## config.mk

```make
export PLATFORM = ihp-sg13g2
export DESIGN_NAME = alarm_controller
export DESIGN_NICKNAME = d
export VERILOG_FILES = /design/src/rtl/alarm_controller.sv
export SDC_FILE = /design/constraint.sdc
export NUM_CORES = 1
export LEC_CHECK = 0
export BUFFER_PORTS_ARGS = -buffer_cell sg13g2_buf_2
export CAP_MARGIN = 20
export CORE_MARGIN = 20
export CORE_UTILIZATION = 45
export DETAILED_ROUTE_END_ITERATION = 6
export PLACE_DENSITY = 0.73
export SLEW_MARGIN = 20
export SYNTH_ARGS = -nofsm -noshare
export SYNTH_HDL_FRONTEND = slang
export SYNTH_SLANG_ARGS = --single-unit
```

## constraint.sdc

```tcl
create_clock -name Clk -period 4.7 [get_ports Clk]
set_input_delay 0.94 -clock Clk [delete_from_list [all_inputs] [get_ports Clk]]
set_output_delay 0.94 -clock Clk [all_outputs]
set_load 0.01 [all_outputs]
```

## src/rtl/alarm_controller.sv

```systemverilog
// Multi-channel alarm controller: NumAlarms independently programmable alarms
// that ring, snooze, dismiss and time out against the timekeeping counter.
module alarm_controller #(
    parameter int NumAlarms     = 4,
    parameter int SnoozeMinutes = 5,
    parameter int RingSeconds   = 60,
    localparam int IndexWidth   = (NumAlarms > 1) ? $clog2(NumAlarms) : 1
) (
    input  logic                  Clk,
    input  logic                  Reset,
    input  logic                  ClockTick,
    input  logic [7:0]            ClockSeconds,
    input  logic [7:0]            ClockMinutes,
    input  logic [7:0]            ClockHours,
    input  logic                  SetEn,
    input  logic [IndexWidth-1:0] SetIndex,
    input  logic [7:0]            SetSeconds,
    input  logic [7:0]            SetMinutes,
    input  logic [7:0]            SetHours,
    input  logic                  SetArm,
    input  logic                  Snooze,
    input  logic                  Dismiss,
    output logic                  Alarm,
    output logic [NumAlarms-1:0]  RingingMask,
    output logic [NumAlarms-1:0]  SnoozedMask,
    output logic [IndexWidth-1:0] ActiveIndex
);

    typedef enum logic [1:0] {
        Idle    = 2'd0,
        Armed   = 2'd1,
        Ringing = 2'd2,
        Snoozed = 2'd3
    } AlarmState;

    AlarmState state     [NumAlarms];
    AlarmState stateNext [NumAlarms];

    logic [7:0] almSec      [NumAlarms];
    logic [7:0] almMin      [NumAlarms];
    logic [7:0] almHour     [NumAlarms];
    logic [7:0] almSecNext  [NumAlarms];
    logic [7:0] almMinNext  [NumAlarms];
    logic [7:0] almHourNext [NumAlarms];

    logic [7:0] snzSec      [NumAlarms];
    logic [7:0] snzMin      [NumAlarms];
    logic [7:0] snzHour     [NumAlarms];
    logic [7:0] snzSecNext  [NumAlarms];
    logic [7:0] snzMinNext  [NumAlarms];
    logic [7:0] snzHourNext [NumAlarms];

    logic [7:0] ringCount     [NumAlarms];
    logic [7:0] ringCountNext [NumAlarms];

    logic [NumAlarms-1:0]  ringingNext;
    logic [NumAlarms-1:0]  snoozedNext;
    logic [IndexWidth-1:0] activeNext;

    logic [7:0] targetMin;
    logic [7:0] targetHour;
    logic [7:0] minuteSum;
    logic [7:0] hourSum;

    // Snooze target: current clock time plus SnoozeMinutes, carrying into hours
    // and wrapping the hour at 24; seconds are carried over unchanged.
    always_comb begin
        minuteSum = ClockMinutes + 8'(SnoozeMinutes);
        hourSum   = ClockHours;
        if (minuteSum >= 8'd60) begin
            minuteSum = minuteSum - 8'd60;
            hourSum   = ClockHours + 8'd1;
        end
        if (hourSum >= 8'd24) begin
            hourSum = hourSum - 8'd24;
        end
        targetMin  = minuteSum;
        targetHour = hourSum;
    end

    // State register: channel state, stored times and registered outputs.
    always_ff @(posedge Clk) begin
        if (Reset) begin
            for (int i = 0; i < NumAlarms; i++) begin
                state[i]     <= Idle;
                almSec[i]    <= 8'd0;
                almMin[i]    <= 8'd0;
                almHour[i]   <= 8'd0;
                snzSec[i]    <= 8'd0;
                snzMin[i]    <= 8'd0;
                snzHour[i]   <= 8'd0;
                ringCount[i] <= 8'd0;
            end
            RingingMask <= '0;
            SnoozedMask <= '0;
            ActiveIndex <= '0;
            Alarm       <= 1'b0;
        end else begin
            for (int i = 0; i < NumAlarms; i++) begin
                state[i]     <= stateNext[i];
                almSec[i]    <= almSecNext[i];
                almMin[i]    <= almMinNext[i];
                almHour[i]   <= almHourNext[i];
                snzSec[i]    <= snzSecNext[i];
                snzMin[i]    <= snzMinNext[i];
                snzHour[i]   <= snzHourNext[i];
                ringCount[i] <= ringCountNext[i];
            end
            RingingMask <= ringingNext;
            SnoozedMask <= snoozedNext;
            ActiveIndex <= activeNext;
            Alarm       <= |ringingNext;
        end
    end

    // Next-state logic per channel, priority SetEn > Dismiss > Snooze > tick.
    // A tick that times out the ring counter returns the channel to Armed so it
    // rings again the next day.
    always_comb begin
        for (int i = 0; i < NumAlarms; i++) begin
            stateNext[i]     = state[i];
            almSecNext[i]    = almSec[i];
            almMinNext[i]    = almMin[i];
            almHourNext[i]   = almHour[i];
            snzSecNext[i]    = snzSec[i];
            snzMinNext[i]    = snzMin[i];
            snzHourNext[i]   = snzHour[i];
            ringCountNext[i] = ringCount[i];

            if (SetEn && (int'(SetIndex) == i)) begin
                almSecNext[i]    = SetSeconds;
                almMinNext[i]    = SetMinutes;
                almHourNext[i]   = SetHours;
                snzSecNext[i]    = 8'd0;
                snzMinNext[i]    = 8'd0;
                snzHourNext[i]   = 8'd0;
                ringCountNext[i] = 8'd0;
                stateNext[i]     = SetArm ? Armed : Idle;
            end else if (Dismiss && (state[i] == Ringing || state[i] == Snoozed)) begin
                stateNext[i]     = Armed;
                ringCountNext[i] = 8'd0;
            end else if (Snooze && state[i] == Ringing) begin
                stateNext[i]   = Snoozed;
                snzSecNext[i]  = ClockSeconds;
                snzMinNext[i]  = targetMin;
                snzHourNext[i] = targetHour;
            end else if (ClockTick) begin
                case (state[i])
                    Armed: begin
                        if (ClockSeconds == almSec[i] && ClockMinutes == almMin[i] &&
                            ClockHours == almHour[i]) begin
                            stateNext[i]     = Ringing;
                            ringCountNext[i] = 8'(RingSeconds);
                        end
                    end
                    Ringing: begin
                        if (ringCount[i] <= 8'd1) begin
                            stateNext[i]     = Armed;
                            ringCountNext[i] = 8'd0;
                        end else begin
                            ringCountNext[i] = ringCount[i] - 8'd1;
                        end
                    end
                    Snoozed: begin
                        if (ClockSeconds == snzSec[i] && ClockMinutes == snzMin[i] &&
                            ClockHours == snzHour[i]) begin
                            stateNext[i]     = Ringing;
                            ringCountNext[i] = 8'(RingSeconds);
                        end
                    end
                    default: begin
                        stateNext[i] = state[i];
                    end
                endcase
            end
        end
    end

    // Output decode from the next state so the masks are registered alongside it.
    always_comb begin
        ringingNext = '0;
        snoozedNext = '0;
        activeNext  = '0;
        for (int i = NumAlarms - 1; i >= 0; i--) begin
            ringingNext[i] = (stateNext[i] == Ringing);
            snoozedNext[i] = (stateNext[i] == Snoozed);
            if (stateNext[i] == Ringing) begin
                activeNext = IndexWidth'(i);
            end
        end
    end

endmodule
```

## ihp-sg13g2_excerpts/config.mk

```make
# From ihp-sg13g2/config.mk (excerpt)
# The design's config.mk overrides what is set with ?=.
export DONT_USE_CELLS += \
sg13g2_lgcp_1 \
sg13g2_sighold \
sg13g2_slgcp_1 \
sg13g2_dfrbp_2
export CORE_MARGIN ?= 17.5
export PLACE_DENSITY ?= 0.65
export MIN_ROUTING_LAYER    ?= Metal2
export MAX_ROUTING_LAYER    ?= Metal5
```

## ihp-sg13g2_excerpts/tech.lef

```lef
# From ihp-sg13g2/lef/sg13g2_tech.lef (excerpt)
LAYER Metal2
  TYPE ROUTING ;
  DIRECTION VERTICAL ;
  PITCH 0.48 ;
  WIDTH 0.20 ;
END Metal2
LAYER Metal3
  TYPE ROUTING ;
  DIRECTION HORIZONTAL ;
  PITCH 0.42 ;
  WIDTH 0.20 ;
END Metal3
LAYER Metal4
  TYPE ROUTING ;
  DIRECTION VERTICAL ;
  PITCH 0.48 ;
  WIDTH 0.20 ;
END Metal4
LAYER Metal5
  TYPE ROUTING ;
  DIRECTION HORIZONTAL ;
  PITCH 0.42 ;
  WIDTH 0.20 ;
END Metal5
# From ihp-sg13g2/lef/sg13g2_stdcell.lef (excerpt)
SITE CoreSite
  CLASS CORE ;
  SIZE 0.48 BY 3.78 ;
END CoreSite
```

## ihp-sg13g2_excerpts/setRC.tcl

```tcl
# From ihp-sg13g2/setRC.tcl (excerpt)
# Resistance in kohm and capacitance in pF, per um of wire. Final timing uses extracted values instead.
set_layer_rc -layer Metal2 -resistance 2.53519E-03 -capacitance 1.69121E-04
set_layer_rc -layer Metal3 -resistance 1.54329E-03 -capacitance 1.82832E-04
set_layer_rc -layer Metal4 -resistance 6.31424E-04 -capacitance 1.66454E-04
set_layer_rc -layer Metal5 -resistance 6.84051E-04 -capacitance 8.57431E-05
set_wire_rc -signal -resistance 2.07259E-03 -capacitance 1.73072E-04
set_wire_rc -clock -resistance 2.48603E-03 -capacitance 1.44812E-04
```

## ihp-sg13g2_excerpts/cells.lib

```liberty
/* Excerpt of the cell library that the flow read, with its values unchanged. It holds, for a
   selection of cell families, the type with the most instances after synthesis of run 1. Some cells
   of the worst setup path after synthesis of run 1 are included. Some of that path's arcs have
   their delay table, with only the index points near the path's slews and loads. Of an arc's
   conditions, only those that set its delay on the path are kept. Further tables are examples, with
   their first few index points only. Other cells, attributes and tables are omitted. */
/* ihp-sg13g2/lib/sg13g2_stdcell_typ_1p20V_25C.lib */
library (sg13g2_stdcell_typ_1p20V_25C) {
  delay_model : table_lookup;
  capacitive_load_unit (1,pf);
  leakage_power_unit : "1pW";
  time_unit : "1ns";
  voltage_unit : "1V";
  nom_temperature : 25;
  nom_voltage : 1.2;
  operating_conditions (sg13g2_stdcell_typ_1p20V_25C) {
    process : 1;
    temperature : 25;
    voltage : 1.2;
  }
  power_lut_template (POWER_7x7ds1) {
    variable_1 : input_transition_time;
    variable_2 : total_output_net_capacitance;
  }
  lu_table_template (TIMING_DELAY_7x7ds1) {
    variable_1 : input_net_transition;
    variable_2 : total_output_net_capacitance;
  }
  power_lut_template (passive_POWER_7x1ds1) {
    variable_1 : input_transition_time;
  }
  cell (sg13g2_a21oi_1) {
    area : 9.072;
    cell_leakage_power : 114.477;
    pin (Y) {
      direction : "output";
      function : "!((A1*A2)+B1)";
      timing () {
        related_pin : "A2";
        timing_sense : negative_unate;
        timing_type : combinational;
        cell_rise (TIMING_DELAY_7x7ds1) {
          index_1 ("0.0186, 0.0966");
          index_2 ("0.001, 0.0234");
          values ( \
            "0.0549455, 0.186451", \
            "0.0831245, 0.219637" \
          );
        }
      }
    }
    pin (A1) {
      direction : "input";
      capacitance : 0.00301392;
    }
    pin (A2) {
      direction : "input";
      capacitance : 0.00304949;
    }
    pin (B1) {
      direction : "input";
      capacitance : 0.00287829;
    }
  }
  cell (sg13g2_and4_1) {
    area : 14.5152;
    pin (X) {
      direction : "output";
      function : "(A*B*C*D)";
      timing () {
        related_pin : "C";
        timing_sense : positive_unate;
        timing_type : combinational;
        cell_rise (TIMING_DELAY_7x7ds1) {
          index_1 ("0.0966, 0.174, 0.3294");
          index_2 ("0.001, 0.0234");
          values ( \
            "0.163985, 0.247489", \
            "0.185561, 0.270213", \
            "0.219531, 0.307341" \
          );
        }
      }
    }
    pin (A) {
      direction : "input";
      capacitance : 0.00236977;
    }
    pin (B) {
      direction : "input";
      capacitance : 0.00249579;
    }
    pin (C) {
      direction : "input";
      capacitance : 0.00249119;
    }
    pin (D) {
      direction : "input";
      capacitance : 0.00249915;
    }
  }
  cell (sg13g2_buf_16) {
    area : 45.36;
    pin (X) {
      direction : "output";
      function : "A";
      timing () {
        related_pin : "A";
        timing_sense : positive_unate;
        timing_type : combinational;
        cell_rise (TIMING_DELAY_7x7ds1) {
          index_1 ("0.0186, 0.0966");
          index_2 ("0.001, 0.3744");
          values ( \
            "0.0559696, 0.129942", \
            "0.09361, 0.168776" \
          );
        }
      }
    }
    pin (A) {
      direction : "input";
      capacitance : 0.0170499;
    }
  }
  cell (sg13g2_dfrbpq_1) {
    area : 48.9888;
    cell_leakage_power : 510.516;
    pin (Q) {
      direction : "output";
      function : "IQ";
    }
    pin (CLK) {
      direction : "input";
      capacitance : 0.00276968;
      internal_power () {
        rise_power (passive_POWER_7x1ds1) {
          index_1 ("0.0186, 0.0966");
          values ( \
            "0.0110468, 0.0106605" \
          );
        }
      }
    }
    pin (D) {
      direction : "input";
      capacitance : 0.00141962;
    }
    pin (RESET_B) {
      direction : "input";
      capacitance : 0.00508666;
    }
    ff (IQ,IQN) {
      clear : "RESET_B'";
      clocked_on : "CLK";
      next_state : "D";
    }
  }
  cell (sg13g2_mux2_1) {
    area : 18.144;
    pin (X) {
      direction : "output";
      function : "(!S*A0)+(S*A1)";
      timing () {
        related_pin : "S";
        timing_sense : negative_unate;
        timing_type : combinational;
        when : "(A0 * !A1)";
        cell_fall (TIMING_DELAY_7x7ds1) {
          index_1 ("0.0186, 0.0966");
          index_2 ("0.001, 0.0234");
          values ( \
            "0.138607, 0.204684", \
            "0.171992, 0.237997" \
          );
        }
      }
    }
    pin (A0) {
      direction : "input";
      capacitance : 0.00278055;
    }
    pin (A1) {
      direction : "input";
      capacitance : 0.00288461;
    }
    pin (S) {
      direction : "input";
      capacitance : 0.00505031;
    }
  }
  cell (sg13g2_nand2_1) {
    area : 7.2576;
    cell_leakage_power : 81.2456;
    pin (Y) {
      direction : "output";
      function : "!(A*B)";
      internal_power () {
        related_pin : "B";
        rise_power (POWER_7x7ds1) {
          index_1 ("0.0186, 0.0966, 0.174");
          index_2 ("0.001, 0.0234, 0.039");
          values ( \
            "0.00191815, 0.00206323, 0.00203896", \
            "0.00176814, 0.00192937, 0.00193448", \
            "0.00188254, 0.00186873, 0.00190522" \
          );
        }
      }
    }
    pin (A) {
      direction : "input";
      capacitance : 0.00288593;
    }
    pin (B) {
      direction : "input";
      capacitance : 0.00297812;
    }
  }
  cell (sg13g2_nand3_1) {
    area : 9.072;
    pin (Y) {
      direction : "output";
      function : "!(A*B*C)";
      timing () {
        related_pin : "A";
        timing_sense : negative_unate;
        timing_type : combinational;
        cell_fall (TIMING_DELAY_7x7ds1) {
          index_1 ("0.0186, 0.0966");
          index_2 ("0.001, 0.0234, 0.039");
          values ( \
            "0.0439296, 0.180243, 0.273306", \
            "0.0694206, 0.217081, 0.310674" \
          );
        }
      }
      timing () {
        related_pin : "B";
        timing_sense : negative_unate;
        timing_type : combinational;
        cell_fall (TIMING_DELAY_7x7ds1) {
          index_1 ("0.0966, 0.174");
          index_2 ("0.001, 0.0234");
          values ( \
            "0.0793009, 0.223065", \
            "0.0964369, 0.254611" \
          );
        }
      }
    }
    pin (A) {
      direction : "input";
      capacitance : 0.00287977;
    }
    pin (B) {
      direction : "input";
      capacitance : 0.00300949;
    }
    pin (C) {
      direction : "input";
      capacitance : 0.00297917;
    }
  }
  cell (sg13g2_o21ai_1) {
    area : 9.072;
    pin (Y) {
      direction : "output";
      function : "!((A1+A2)*B1)";
      timing () {
        related_pin : "A1";
        timing_sense : negative_unate;
        timing_type : combinational;
        cell_rise (TIMING_DELAY_7x7ds1) {
          index_1 ("0.0186, 0.0966");
          index_2 ("0.001, 0.0234, 0.039");
          values ( \
            "0.0668415, 0.223627, 0.330984", \
            "0.0953483, 0.256032, 0.363672" \
          );
        }
      }
    }
    pin (A1) {
      direction : "input";
      capacitance : 0.00337155;
    }
    pin (A2) {
      direction : "input";
      capacitance : 0.0033406;
    }
    pin (B1) {
      direction : "input";
      capacitance : 0.00320963;
    }
  }
}
```

## Word level (Yosys, flattened, before mapping)

Memory sizes are Yosys's and may differ from the RTL's.
Index checks and enable logic that the tools add are counted.
Widths: inputs -> output; s select.

| word-level totals | value |
|---|---|
| flip-flop bits (word level) | 11 |
| bits in latches | 0 |
| bits in writable memories | 232 |
| bits in read-only memories | 0 |
| bits of input ports | 57 |
| output and inout bits | 11 |
| logic and storage cells | 296 |
| memories | 8 |

| cells by class | value |
|---|---|
| $add $sub $neg | 8 |
| multiply operators | 0 |
| divide/modulo/power cells | 0 |
| magnitude comparators | 6 |
| eq/ne operators | 47 |
| shift-type cells | 0 |
| muxes and demuxes | 154 |
| bitwise gates (word level) | 32 |
| reductions and logical operators | 36 |

Memory list:

| name | depth | width | rd ports | clocked after memory_dff | write ports | RTL line | source |
|---|---|---|---|---|---|---|---|
| almHour | 4 | 8 | 4 | 0 | 4 | 41 | `logic [7:0] almHour [NumAlarms];` |
| almMin | 4 | 8 | 4 | 0 | 4 | 40 | `logic [7:0] almMin [NumAlarms];` |
| almSec | 4 | 8 | 4 | 0 | 4 | 39 | `logic [7:0] almSec [NumAlarms];` |
| ringCount | 4 | 8 | 4 | 0 | 4 | 53 | `logic [7:0] ringCount [NumAlarms];` |
| snzHour | 4 | 8 | 4 | 0 | 4 | 48 | `logic [7:0] snzHour [NumAlarms];` |
| snzMin | 4 | 8 | 4 | 0 | 4 | 47 | `logic [7:0] snzMin [NumAlarms];` |
| +2 memories | -- | -- | -- | -- | -- | -- |  |

Operator list:

| kind | count |
|---|---|
| $mux 8 | 107 |
| $eq 8x8->1 | 24 |
| $pmux 8 s3 | 4 |
| $mux 2 | 34 |
| $eq 2x2->1 const B | 18 |
| $le 8x1->1 const B | 4 |
| $or 1x1->1 | 32 |
| $sub 8x1->8 const B | 4 |
| $logic_and 1x1->1 | 28 |
| $pmux 2 s3 | 4 |
| $eq 2x1->1 const B | 5 |
| $add 8x1->8 const B | 1 |
| $add 8x3->8 const B | 1 |
| $ge 8x5->1 const B | 1 |
| $ge 8x6->1 const B | 1 |
| $sub 8x5->8 const B | 1 |
| $sub 8x6->8 const B | 1 |
| $mux 1 | 5 |
| $logic_or 1x1->1 | 4 |
| $reduce_or 4->1 | 1 |
| $reduce_or 3->1 | 1 |
| $logic_not 2->1 | 1 |
| $reduce_or 2->1 | 1 |

## Depth between registers and ports, before layout

Gate-level depths: netlist of run 1.

| depth | value |
|---|---|
| depth in word-level cells | 13 |
| mapped depth | 11 |
| gate-level depth less buffers | 7 |

## Least setup slack after synthesis of run 1

Ideal clock, no wire load.

| timing | value |
|---|---|
| kind | input to register |
| start | input ClockMinutes[0] |
| end | memory snzHour[0][3] |
| setup time | 0.126 ns |
| arrival | 2.032 ns |
| data required time | 4.574 ns |
| slack | 2.542 ns |
| stages | 9 |
| path buffers | 2 |
| cell sequence | buf_16 nand3_1 a22oi_1 and4_1 buf_8 mux2_1 o21ai_1 nand3_1 a21oi_1 |

RTL lines:

| item | RTL line | source |
|---|---|---|
| start, declared | 13 | `input logic [7:0] ClockMinutes,` |
| end, declared | 48 |  |

## Final worst setup path of run 1

| timing | value |
|---|---|
| start | input ClockHours[0] |
| end | register ActiveIndex[1] |

| between the ends | value |
|---|---|
| longest elaborated chain between the ends | 11 |
| elaborated cells on any way between the ends | 51 |
| classes of those cells | 12 x eq/ne; 30 x mux; 9 x reduce/logical |

Ends and longest elaborated chain:

| item | RTL line | source |
|---|---|---|
| start, declared | 14 | `input logic [7:0] ClockHours,` |
| $eq 8x8->1 (on tied branches) | 166, 151 |  |
| $logic_and 1x1->1 (on tied branches) | 165, 150 |  |
| $mux 2 (on tied branches) | 165, 150 |  |
| $pmux 2 s3 | 148 | `case (state[i])` |
| $mux 2 | 147 | `end else if (ClockTick) begin` |
| $mux 2 | 142 | `end else if (Snooze && state[i] == Ringing) begin` |
| $mux 2 | 139 | `end else if (Dismiss && (state[i] == Ringing \|\| state[i] == Snoozed)) begin` |
| $mux 2 | 130 | `if (SetEn && (int'(SetIndex) == i)) begin` |
| $eq 2x2->1 | 187 | `if (stateNext[i] == Ringing) begin` |
| $mux 2 (2 in series) | 187 |  |
| end signal, assigned | 111 | `ActiveIndex <= activeNext;` |
| end, declared | 26 | `output logic [IndexWidth-1:0] ActiveIndex` |

Several ways; a longest one is shown, not always the timed one.
A chain may end at the register's enable or synchronous reset.

## Cells and area after synthesis of run 1, for the excerpt's cell types

Cells by type:

| cell | count | area of all instances (um2) |
|---|---|---|
| nand2_1 | 356 | 2583.7 |
| dfrbpq_1 | 243 | 11904.3 |
| a21oi_1 | 199 | 1805.3 |
| o21ai_1 | 64 | 580.6 |
| nand3_1 | 38 | 344.7 |
| mux2_1 | 3 | 54.4 |
| and4_1 | 2 | 29.0 |
| buf_16 | 1 | 45.4 |
| types not in the excerpt (27) | 755 | 8197.0 |
| all cells | 1661 | 25544.5 |

## Worst setup path after synthesis of run 1, arc by arc

Ideal clock, no wire load.

| start of the path | value |
|---|---|
| kind | input to register |
| input arrival | 0.9400 ns |

Arcs:

| cell | timing arc | edges | slew at the input (ns) | output load (pF) | cell delay (ns) |
|---|---|---|---|---|---|
| buf_16 | A to X | rise to rise | 0.0000 | 0.0354 | 0.0538 |
| nand3_1 | A to Y | rise to fall | 0.0219 | 0.0118 | 0.1108 |
| a22oi_1 | A1 to Y | fall to rise | 0.1194 | 0.0114 | 0.1517 |
| and4_1 | C to X | rise to rise | 0.1345 | 0.0087 | 0.2035 |
| buf_8 | A to X | rise to rise | 0.0615 | 0.0364 | 0.0906 |
| mux2_1 | S to X | rise to fall | 0.0333 | 0.0033 | 0.1516 |
| o21ai_1 | A1 to Y | fall to rise | 0.0367 | 0.0119 | 0.1499 |
| nand3_1 | B to Y | rise to fall | 0.1525 | 0.0030 | 0.1055 |
| a21oi_1 | A2 to Y | fall to rise | 0.0660 | 0.0014 | 0.0745 |

| end of the path | value |
|---|---|
| arrival | 2.0320 ns |
| data required time | 4.5738 ns |
| slack | 2.5418 ns |

==> run summary, run 1 <==
Total Nets Final = 2,074
Syn Inst Count = 1,661
R2R cell count = 7
Post-CTS Hold Fix Bufs = 0
CTS H-tree depth = 3
Worst Path Max Fanout = 8
drt initial violations = 766
setup ws final = 1670 ps
Leak = 1790 nW
VDD IR max = 2930 uV
drt first pass iters = 5
# clock sinks = 243
Avg Inst Size Synth = 15.4 um2
worst slack at placement = 1400 ps
critical path type = in -> reg
fmax = 330 MHz
dpl hpwl = 47.0 mm
Clk Latency, worst-skew pair = 300 ps
Final setup viols = 0
Max-cap violations = 0
initial antenna violation count = 0
via count = 12,600
commonest non-fill, non-tap cell in the layout = nand2_1
Die Y = 278 um
core area = 55,800 um2
Worst EP required = 4850 ps
Hold Crit Depth = 1
Hold Violations, Final = 0
post-cts gate resize count = 0
vias per cell = 6.25
crit path DAT = 3180 ps
CTS Buf Count = 40
Worst Setup Start Kind = input port
Non-Filler Instances = 2,017
Die Wd = 278 um
Area Growth Syn to Fin = 14.3%
Clock transition at path regs = 20 ps
synth unique cells = 35
Placed Instances = 1,975
commonest register cell after synthesis = dfrbpq_1
grt total ovfl = 0
share of cells above drive strength 1 = 0.0580
status = finished clean
final RePlAce weighted congestion = 0.533
ANT cells = 0
Power Density = 169 nW/um2
sequential share of the synthesized area = 0.466
Rel. slew slack = 0.735
fillcell total = 3,172
Mapped Area = 25,500 um2
gr usage total = 0.0995
crit share post-route = 0.644
tapcell count = 0
wl on Metal2 = 29.7 mm
final core occ = 0.523
Root Buffer = buf_8
Antenna Violating Nets Remaining = 0
Final min period = 3030 ps
RSZ-0062 raised after global routing = false
largest net degree at the start of global routing = 9
Worst Tran Pin Value = 664 ps
CTS tree = done
worst clock skew = 8.43 ps
drt drc = 0
global-route wire length before repair = 89.9 mm
IO Pins = 68
post-synthesis register bit count = 243
# Post-CTS Setup Buffers = 0
die area = 77,400 um2
Clock Path Buffers = 3
HP Class = reg -> reg
Starting Density = 0.458
DR WL Metal4 = 3.21 mm
synthesis warning total = 1
FP Rows = 62
max-fanout violation count = 0
overall routed net length = 59.0 mm
DR WL Metal3 = 25.9 mm
Max Used Layer = Metal5
setup TNS = 0 ps
crit path capture type = flop
Routed WL per cell = 29.2 um
PortBufs = 67
most frequent cells in the layout = nand2_1, dfrbpq_1, tiehi
vias in the first global route = 12,500
max-slew violation count = 0
## cells in the mapped netlist (19+ instances only)
library cell / count / area share
a21oi_1: 199 / 0.071
xor2_1: 26 / 0.015
nor3_1: 60 / 0.021
nand3_1: 38 / 0.013
nor2b_1: 21 / 0.0075
buf_1: 82 / 0.023
and2_1: 28 / 0.0099
o21ai_1: 64 / 0.023
nand4_1: 58 / 0.025
nand2b_1: 26 / 0.0092
dfrbpq_1: 243 / 0.47
xnor2_1: 175 / 0.099
inv_1: 34 / 0.0072
nor2_1: 113 / 0.032
a21o_1: 19 / 0.0094
nand2_1: 356 / 0.10
## state kept, by name (all words and copies together) (netlist names), 8 cells and up
name       cells
almHour       32
almMin        32
almSec        32
ringCount     32
snzHour       32
snzMin        32
snzSec        32
state          8
## critical path, cell delays in order
cell and delay (ps):
buf_2 160, buf_1 300, xnor2_1 160, nand4_1 240
nor4_1 580, a221oi_1 270, nand3b_1 250, and2_1 150
nor3_1 130
## cells by family after synthesis
family                 share of synthesized area
other                                   0.000284
multiplexers                             0.00213
XOR/XNOR                                   0.114
buffers and inverters                     0.0606
AO/OA/AOI/OAI                              0.114
AND/OR/NAND/NOR                            0.243
flip-flops                                 0.466
## through the flow
stage	area, um2	hold WS, ps	total power, mW
after detailed placement	27500	276	3.16
after global routing	29200	299	5.05
after global placement	27500	264	3.16
final	29200	279	4.94
after CTS	29200	284	4.94
after floorplan	27300	249	3.07
## cell type report
type                       count  area (um2)  area share
multi-input combinational   1257       12100       0.414
sequential                   243       11900       0.408
clock buffer                  42        1710      0.0585
inverter                      35         192     0.00659
timing repair buffer         197        1550      0.0531
tie                          243        1760      0.0604
## metal layers
metal   up-vias  track usage
Metal1     6197            -
Metal2     5924        0.246
Metal3      469        0.157
Metal4       13      0.00484
Metal5        -            0
## where the power goes
group          internal [mW]  switching [mW]  total (mW)
clock                   1.16           0.633        1.79
combinational         0.0906           0.207       0.297
sequential              2.84          0.0138        2.85
## final timing paths
check	from	endpoint	slack, ps
max	ClockHours[0]	ActiveIndex[1]	1670
min	ringCount[2][7]	ringCount[2][7]	280
max reg2reg	almHour[3][4]	ActiveIndex[1]	2620
min reg2reg	ringCount[2][7]	ringCount[2][7]	280
Note: power is estimated with default switching activity, not from simulation.
==> run 2: changes to the inputs <==
--- a/config.mk
+++ b/config.mk
@@ -10,7 +10,7 @@
 export CORE_MARGIN = 20
 export CORE_UTILIZATION = 45
 export DETAILED_ROUTE_END_ITERATION = 6
-export PLACE_DENSITY = 0.73
+export PLACE_DENSITY = 0.75
 export SLEW_MARGIN = 20
 export SYNTH_ARGS = -nofsm -noshare
 export SYNTH_HDL_FRONTEND = slang
==> constraint.sdc (replaced) <==
create_clock -name Clk -period 2.45 [get_ports Clk]
set_input_delay 0.49 -clock Clk [delete_from_list [all_inputs] [get_ports Clk]]
set_output_delay 0.49 -clock Clk [all_outputs]
set_load 0.01 [all_outputs]
==> run 2 against run 1 <==
Largest power group unchanged. Register-to-register slack got worse by 2000 ps. Largest cell class unchanged. Critical path depth increased by 2. Power grew 92%. Non-clock buffer count is 29 higher. Combinational power rose by 97%. Setup slack lost 1200 ps. Count of clock-buffer cells in the layout is the same. Design area rose by 0.88%. Sequential power increased by 92%. Clock power is 92% higher.
==> run summary, run 2 (synthesis results as in run 1) <==
# Post-CTS Setup Buffers = 0 (unchanged)
RSZ-0062 raised after global routing = false
crit share post-route = 0.819
via count = 12,700 (+0.71%)
setup ws final = 443 ps (-1230 ps)
Routed WL per cell = 29.1 um (-0.54%)
Worst Setup Start Kind = input port
Power Total = 9.48 mW (+92%)
Antenna Violating Nets Remaining = 0 (unchanged)
max-fanout violation count = 0 (unchanged)
final core occ = 0.528 (+0.00462)
combinational share of power = 0.062 (+0.002)
HP Class = reg -> reg
Clock Path Buffers = 3 (unchanged)
tapcell count = 0 (unchanged)
CTS Buf Count = 40 (unchanged)
Max-cap violations = 0 (unchanged)
most frequent cells in the layout = nand2_1, dfrbpq_1, tiehi
Total Nets Final = 2,103 (+1.4%)
R2R cell count = 9 (+2)
Post-CTS Hold Fix Bufs = 0 (unchanged)
FP Rows = 62 (unchanged)
VDD IR max = 11,500 uV (+290%)
fmax = 498 MHz
# clock sinks = 243 (unchanged)
switching fraction of total power = 0.172 (-0.000675)
die area = 77,400 um2 (unchanged)
Worst EP required = 2620 ps (-2230 ps)
sequential power share = 0.577 (about the same)
WHS Endpoint = ringCount[3][7]
overall routed net length = 59.5 mm (+0.89%)
fillcell total = 3,192 (+0.63%)
Worst Path Max Fanout = 8 (unchanged)
Starting Density = 0.458 (unchanged)
Die Wd = 278 um (unchanged)
Power Density = 322 nW/um2 (+90%)
Leak = 1770 nW (-1.3%)
critical path type = in -> reg
setup TNS = 0 ps (unchanged)
Net Sw Power = 1.63 mW (+91%)
crit path capture type = flop
DR WL Metal4 = 3.40 mm (+6.0%)
Non-Filler Instances = 2,046 (+1.4%)
post-cts gate resize count = 0 (unchanged)
gr usage total = 0.101 (+0.00131)
Clock power frac = 0.361 (-0.002)
Final Cell Area = 29,500 um2 (+0.88%)
max-slew violation count = 0 (unchanged)
Hold Crit Start = ringCount[3][7]
Die Y = 278 um (unchanged)
IO Pins = 68 (unchanged)
Clock transition at path regs = 20 ps (about the same)
share of cells above drive strength 1 = 0.0640 (+0.00602)
CTS H-tree depth = 3 (unchanged)
final RePlAce weighted congestion = 0.526 (-1.2%)
ANT cells = 0 (unchanged)
CTS tree = done
worst reg-to-reg setup slack = 660 ps (-1960 ps)
worst setup path start = ClockMinutes[6]
reg2reg start = snzSec[2][5]
internal power = 7.85 mW (+92%)
Root Buffer = buf_8
worst slack at placement = 180 ps (-1220 ps)
PortBufs = 67 (unchanged)
drt first pass iters = 5 (unchanged)
Hold Crit Depth = 2 (+1)
initial antenna violation count = 0 (unchanged)
Final setup viols = 0 (unchanged)
global-route wire length before repair = 90.7 mm (+0.86%)
drt drc = 0 (unchanged)
core area = 55,800 um2 (unchanged)
commonest non-fill, non-tap cell in the layout = nand2_1
dpl cell area = 27,800 um2 (+0.94%)
Clk Latency, worst-skew pair = 300 ps (about the same)
worst clock skew = 6.13 ps (-2.29 ps)
largest net degree at the start of global routing = 9 (unchanged)
status = finished clean
R2R Path End = ringCount[2][3]
drt initial violations = 991 (+29%)
dpl hpwl = 47.1 mm (+0.32%)
Rel. slew slack = 0.784 (+0.0486)
Hold WS = 274 ps (-4.65 ps)
crit path DAT = 2180 ps (-1000 ps)
Hold Violations, Final = 0 (unchanged)
vias in the first global route = 12,500 (-0.024%)
grt total ovfl = 0 (unchanged)
DR WL Metal3 = 25.8 mm (-0.28%)
vias per cell = 6.20 (-0.72%)
wl on Metal2 = 30.2 mm (+1.7%)
Area Growth Syn to Fin = 15.3%
Placed Instances = 2,004 (+1.5%)
Final min period = 2010 ps
Worst Tran Pin Value = 543 ps (-122 ps)
==> run 2: how the worst max path moves through the flow <==
stage	to	slack, ps	cells past startpoint
finish	ringCount[2][3]	440	11
detailed placement	ringCount[2][3]	180	11
CTS	ringCount[2][3]	500	11
global placement	ringCount[0][1]	230	10
floorplan	snzHour[0][3]	740	9
global route	ringCount[2][3]	340	11
==> run 2: power by group through the flow <==
stage	registers [mW]	clock network, mW	logic [mW]
6_report	5.47	3.43	0.584
3_3_place_gp	5.51	0	0.551
3_5_place_dp	5.51	0	0.560
2_1_floorplan	5.50	0	0.389
4_1_cts	5.47	3.44	0.564
5_1_grt	5.47	3.58	0.636
==> run 2: worst max-delay path: stages <==
cell and delay [ps]:
buf_2 130, buf_2 180, xnor2_1 110, nand4_1 180, nor4_1 310, a22oi_1 180, o21ai_1 130, buf_1 170
buf_1 140, a21oi_1 80, nor2_1 60
==> run 2: area by class of cell <==
class,count,area [um2],area share
clock buffers,42,1710,0.0580
inverters,35,192,0.00653
multi-input cells,1257,12100,0.410
flip-flops and latches,243,11900,0.404
tie cells,243,1760,0.0599
repair buffers,226,1810,0.0614
==> run 2: layer usage <==
| metal | vias up | track usage | part of all wire |
|---|---|---|---|
| Metal5 | - | 0 | 0.00050 |
| Metal2 | 5879 | 0.253 | 0.51 |
| Metal4 | 13 | 0.00373 | 0.057 |
| Metal1 | 6256 | - | - |
| Metal3 | 544 | 0.157 | 0.43 |
